## config.mk

```make
export PLATFORM = ihp-sg13g2
export DESIGN_NAME = block_ofs_receiver
export DESIGN_NICKNAME = d
export VERILOG_FILES = /design/src/rtl/TauCfg.sv /design/src/rtl/block_ofs_receiver.sv
export SDC_FILE = /design/constraint.sdc
export NUM_CORES = 1
export LEC_CHECK = 0
export ABC_CLOCK_PERIOD_IN_PS = 5700
export BUFFER_PORTS_ARGS = -buffer_cell sg13g2_buf_2
export CAP_MARGIN = 10
export CELL_PAD_IN_SITES_DETAIL_PLACEMENT = 0
export CELL_PAD_IN_SITES_GLOBAL_PLACEMENT = 1
export CORE_ASPECT_RATIO = 1.2
export CORE_MARGIN = 24
export CORE_UTILIZATION = 25
export CTS_CLUSTER_DIAMETER = 50
export DETAILED_ROUTE_END_ITERATION = 16
export PLACE_DENSITY = 0.52
export SLEW_MARGIN = 20
export SYNTH_ARGS = -nofsm -noshare
export SYNTH_HDL_FRONTEND = slang
export SYNTH_SLANG_ARGS = --single-unit
```

## constraint.sdc

```tcl
create_clock -name i_clk -period 5.7 [get_ports i_clk]
set_input_delay 0 -clock i_clk [delete_from_list [all_inputs] [get_ports i_clk]]
set_output_delay 0 -clock i_clk [all_outputs]
set_load 0.02 [all_outputs]
```

## src/rtl/TauCfg.sv

```systemverilog
// ============================================================================
// Package     : TauCfg
// Description : Shared sizing defaults for the tau block pipeline.
// Revision    : 1.0 - initial release
// ============================================================================
`default_nettype none

package TauCfg;
  localparam int WORK_BW           = 16;
  localparam int VDIM              = 4;
  localparam int MAX_PENDING_BLOCK = 4;
endpackage

`default_nettype wire

```

## src/rtl/block_ofs_receiver.sv

```systemverilog
// ============================================================================
// Module      : block_ofs_receiver
// Description : Queues block offsets from the looper, hands them to the core
//               in order and reports one done pulse per finished block.
// Revision    : 1.0 - initial release
// ============================================================================
`default_nettype none

module block_ofs_receiver #(
  parameter int WBW       = TauCfg::WORK_BW,
  parameter int VDIM      = TauCfg::VDIM,
  parameter int N_PENDING = TauCfg::MAX_PENDING_BLOCK
) (
  input  logic                               i_clk,
  input  logic                               i_rst,
  input  logic                               bofs_rdy,
  output logic                               bofs_ack,
  input  logic [VDIM-1:0][WBW-1:0]           i_bofs,
  output logic                               dst_rdy,
  input  logic                               dst_ack,
  output logic [VDIM-1:0][WBW-1:0]           o_bofs,
  input  logic                               i_core_done,
  output logic                               o_blkdone_dval,
  output logic [$clog2(N_PENDING+1)-1:0]     o_n_inflight,
  output logic                               o_idle,
  output logic                               o_err
);

  localparam int CW = $clog2(N_PENDING + 1);
  localparam int PW = $clog2(N_PENDING);

  localparam logic [CW-1:0] c_n_pending = CW'(N_PENDING);
  localparam logic [CW-1:0] c_one       = CW'(1);
  localparam logic [PW-1:0] c_last_ptr  = PW'(N_PENDING - 1);

  typedef enum logic [1:0] {
    S_IDLE   = 2'd0,
    S_ACTIVE = 2'd1,
    S_DRAIN  = 2'd2
  } state_t;

  state_t                    r_state;
  logic [VDIM-1:0][WBW-1:0]  r_mem [N_PENDING];
  logic [VDIM-1:0][WBW-1:0]  r_head;
  logic [PW-1:0]             r_wr_ptr;
  logic [PW-1:0]             r_rd_ptr;
  logic [CW-1:0]             r_queued;
  logic [CW-1:0]             r_dispatched;
  logic                      r_blkdone;
  logic                      r_err;

  logic                      w_enq;
  logic                      w_deq;
  logic                      w_done_ok;
  logic [CW-1:0]             w_inflight;
  logic [CW-1:0]             w_queued_next;
  logic [CW-1:0]             w_disp_next;
  logic [PW-1:0]             w_rd_next;
  logic [VDIM-1:0][WBW-1:0]  w_head_next;

  function automatic logic [PW-1:0] f_inc(input logic [PW-1:0] p);
    return (p == c_last_ptr) ? '0 : p + 1'b1;
  endfunction

  // Full check looks only at the current counts, so a same-cycle dispatch never frees a slot.
  assign w_inflight = r_queued + r_dispatched;
  assign w_enq      = bofs_rdy && !i_rst && (r_queued < c_n_pending) && (w_inflight < c_n_pending);
  assign w_deq      = dst_ack && dst_rdy;
  assign w_done_ok  = i_core_done && (r_dispatched != '0);

  assign w_queued_next = r_queued + (w_enq ? c_one : '0) - (w_deq ? c_one : '0);
  assign w_disp_next   = r_dispatched + (w_deq ? c_one : '0) - (w_done_ok ? c_one : '0);
  assign w_rd_next     = w_deq ? f_inc(r_rd_ptr) : r_rd_ptr;

  // A write landing on the next head slot only happens when it becomes the sole queued entry.
  assign w_head_next = (w_enq && (r_wr_ptr == w_rd_next)) ? i_bofs : r_mem[w_rd_next];

  always_ff @(posedge i_clk or posedge i_rst) begin
    if (i_rst) begin
      r_state      <= S_IDLE;
      r_wr_ptr     <= '0;
      r_rd_ptr     <= '0;
      r_queued     <= '0;
      r_dispatched <= '0;
      r_head       <= '0;
      r_blkdone    <= 1'b0;
      r_err        <= 1'b0;
      for (int i = 0; i < N_PENDING; i++) begin
        r_mem[i] <= '0;
      end
    end else begin
      if (w_enq) begin
        r_mem[r_wr_ptr] <= i_bofs;
        r_wr_ptr        <= f_inc(r_wr_ptr);
      end
      r_rd_ptr     <= w_rd_next;
      r_queued     <= w_queued_next;
      r_dispatched <= w_disp_next;
      r_head       <= w_head_next;
      r_blkdone    <= w_done_ok;
      if (i_core_done && (r_dispatched == '0)) begin
        r_err <= 1'b1;
      end
      if (w_queued_next != '0) begin
        r_state <= S_ACTIVE;
      end else if (w_disp_next != '0) begin
        r_state <= S_DRAIN;
      end else begin
        r_state <= S_IDLE;
      end
    end
  end

  assign bofs_ack       = w_enq;
  assign dst_rdy        = (r_state == S_ACTIVE);
  assign o_bofs         = r_head;
  assign o_blkdone_dval = r_blkdone;
  assign o_n_inflight   = w_inflight;
  assign o_idle         = (w_inflight == '0);
  assign o_err          = r_err;

endmodule

`default_nettype wire

```

==> metrics <==
status=finished with violations; failing checks=max-fanout violations; post-synth top area share=61.6%; DP Worst Slack=2.84 ns; fin crit period=2.77 ns; Synth Register Bits=334; Detail Route Antenna Nets=0; clock root buffer=buf_16; max-fanout violation count=1; share of layout cells above drive strength 1=20.3%; Placed Cells=1,067; Crit path arrival time=2.97 ns; Max Cap Viol=0; CP Data Required Time=5.90 ns; most instantiated library cell after synthesis=dfrbpq_1; first drt pass iteration count=4; FILL cells=6,473; Syn. warnings=1; Hold Vio Cnt, Final=0; row cnt=93; Startpoint Class=flop; CTS Sinks=334; sequential share of the synthesized area=61.6%; synthesized net count=930; CTS max path bufs=3; Final Wtd Congestion=0.490; die footprint=0.140 mm2; Port Buffer Count=140; drt via density=6.48; Area Overhead vs Synth=25.1%; PwrDens=339 mW/mm2; wl on Metal2=24,700 um; Final Hold Slack=0.105 ns; gr ovfl total=0; setup bufs post-CTS=0; critical path class=reg -> reg; io pins=141; Vias=8,097; crit end category=flop; synth top area cells=dfrbpq_1 (62%), mux2_1 (22%), mux4_1 (9.2%); count of pins over their slew limit=0; Design Power=11.3 mW; ANT cells=0; CTS clock-pin slew for the worst setup and hold paths=0.02 ns; Tot GR Track Use=4.70%; Detailed Route Iter0 Violations=228; VDD IR max=3.84 mV; initial antenna violation count=0; RSZ-0062 raised after global routing=no; HPWL after DPL=35,700 um; Die Width=345 um; design area=0.0332 mm2; later-pin clock latency in the skew report=0.32 ns; DRC viols=0; Post-Synthesis Cells=861; Initial Utilization=25.4%; Setup violations, final=0; first-pass GRT wire length=74,500 um; fmax=361 MHz; TritonCTS clock tree=done; Final #Nets=1,279; most frequent cells after synthesis=dfrbpq_1 (334), mux2_1 (322), mux4_1 (64); Tap Cells=0; Die Span Y=405 um; Worst slew margin=67.3%; Core ar.=0.104 mm2; setup ws final=2.93 ns; post-layout util=31.8%; distinct cell type count after synthesis=28; H-tree levels=4; largest net degree at the start of global routing=17; Final period util=48.7%; Post-Syn Area=0.0266 mm2; Routed Metal4 length=105 um; Leak=4750 nW; placed cell areas=0.0276 mm2; Primary FF master, synth=dfrbpq_1; non-filler cells in the finished layout=1,250; clk_skew=0.00496 ns; Synth area leader=dfrbpq_1; Metal3 WL=24,900 um; worst slew pin tran=0.820 ns; Final TNS setup=0 ns; maximum fanout along the worst path=8; CTS Buf Count=76; Syn Area/Cell=30.8 um2; drt total wl=49,800 um; WL/cell=39.8 um; Min-Delay Path Class=in -> reg; vias in the first global route=9,554
==> sequential cells by signal, summed over array words and instances (netlist names) <==
register	cells
r_state	2
r_rd_ptr	2
r_dispatched	3
o_blkdone_dval	1
r_mem	256
r_queued	3
o_bofs	64
o_err	1
r_wr_ptr	2
==> placed cells by master (no fill, tap or decap), types with 2 or more instances in the layout <==
| master | netlist | final |
|---|---|---|
| nor2_1 | 5 | 5 |
| inv_2 | 1 | 7 |
| dfrbpq_1 | 334 | 334 |
| mux2_1 | 322 | 322 |
| nor2b_1 | 5 | 5 |
| buf_8 | 12 | 8 |
| mux4_1 | 64 | 64 |
| inv_4 | 0 | 6 |
| a21oi_1 | 6 | 6 |
| or3_1 | 3 | 3 |
| buf_16 | 8 | 92 |
| and2_1 | 3 | 3 |
| xnor2_1 | 10 | 10 |
| nor3_1 | 9 | 9 |
| inv_1 | 7 | 13 |
| buf_1 | 4 | 126 |
| buf_2 | 20 | 141 |
| dlygate4sd3_1 | 0 | 65 |
| xor2_1 | 6 | 6 |
| o21ai_1 | 5 | 5 |
| nand3_1 | 5 | 5 |
| nand2_1 | 7 | 7 |
| and3_1 | 2 | 2 |
==> cells by family after synthesis <==
| group | count (synthesis) | share of synthesized area [%] |
|---|---|---|
| xor+xnor | 16 | 0.875 |
| mux | 386 | 31.2 |
| buf+inv | 69 | 4.33 |
| flops | 334 | 61.6 |
| compound gates | 14 | 0.519 |
| simple gates | 42 | 1.46 |
==> timing repair <==
| item | in CTS | in global routing |
|---|---|---|
| hold endpoints to repair | 325 | 0 |
| hold buffers | 65 | 0 |
| gates resized for setup | 0 | 0 |
==> per-layer routing <==
| metal | track usage [%] | vias to the layer above | share of wire, % |
|---|---|---|---|
| Metal5 | 0 | - | 0 |
| Metal4 | 0 | 0 | 0.21 |
| Metal3 | 8.52 | 17 | 50 |
| Metal2 | 10.4 | 3813 | 50 |
| Metal1 | - | 4267 | - |
==> area by class of cell <==
cell class	count	area [um2]	share of cell area, %
flip-flops and latches	334	16400	49.3
repair buffers	332	3260	9.80
multi-input cells	458	9040	27.2
inverters	8	47.2	0.142
clock inverters	18	140	0.421
clock buffers	100	4360	13.1
==> report_power, final <==
group / internal (mW) / switching [mW]
combinational: 1.80 / 1.01
clock: 2.46 / 0.924
sequential: 4.72 / 0.341
total: 8.98 / 2.28
==> final timing paths <==
path / startpoint / end / slack (ns) / cells after the start
worst max-delay path: r_state[1] / o_bofs[18] / 2.93 / 7
worst min-delay path: bofs_rdy / r_wr_ptr[0] / 0.11 / 5
worst max register to register: r_state[1] / o_bofs[18] / 2.93 / 7
worst min register to register: o_err / o_err / 0.29 / 1
max in group asynchronous: i_rst / r_mem[26] / 4.19 / 9
min in group asynchronous: i_rst / r_mem[74] / 0.14 / 3
==> critical path, stage by stage (launching register included) <==
cell and delay, ns:
dfrbpq_1 0.17, nand3b_1 0.22, xnor2_1 0.70, buf_1 0.40
buf_2 0.30, buf_1 0.41, mux4_1 0.33, mux2_1 0.11
No activity file was read; power rests on OpenSTA's default activity.
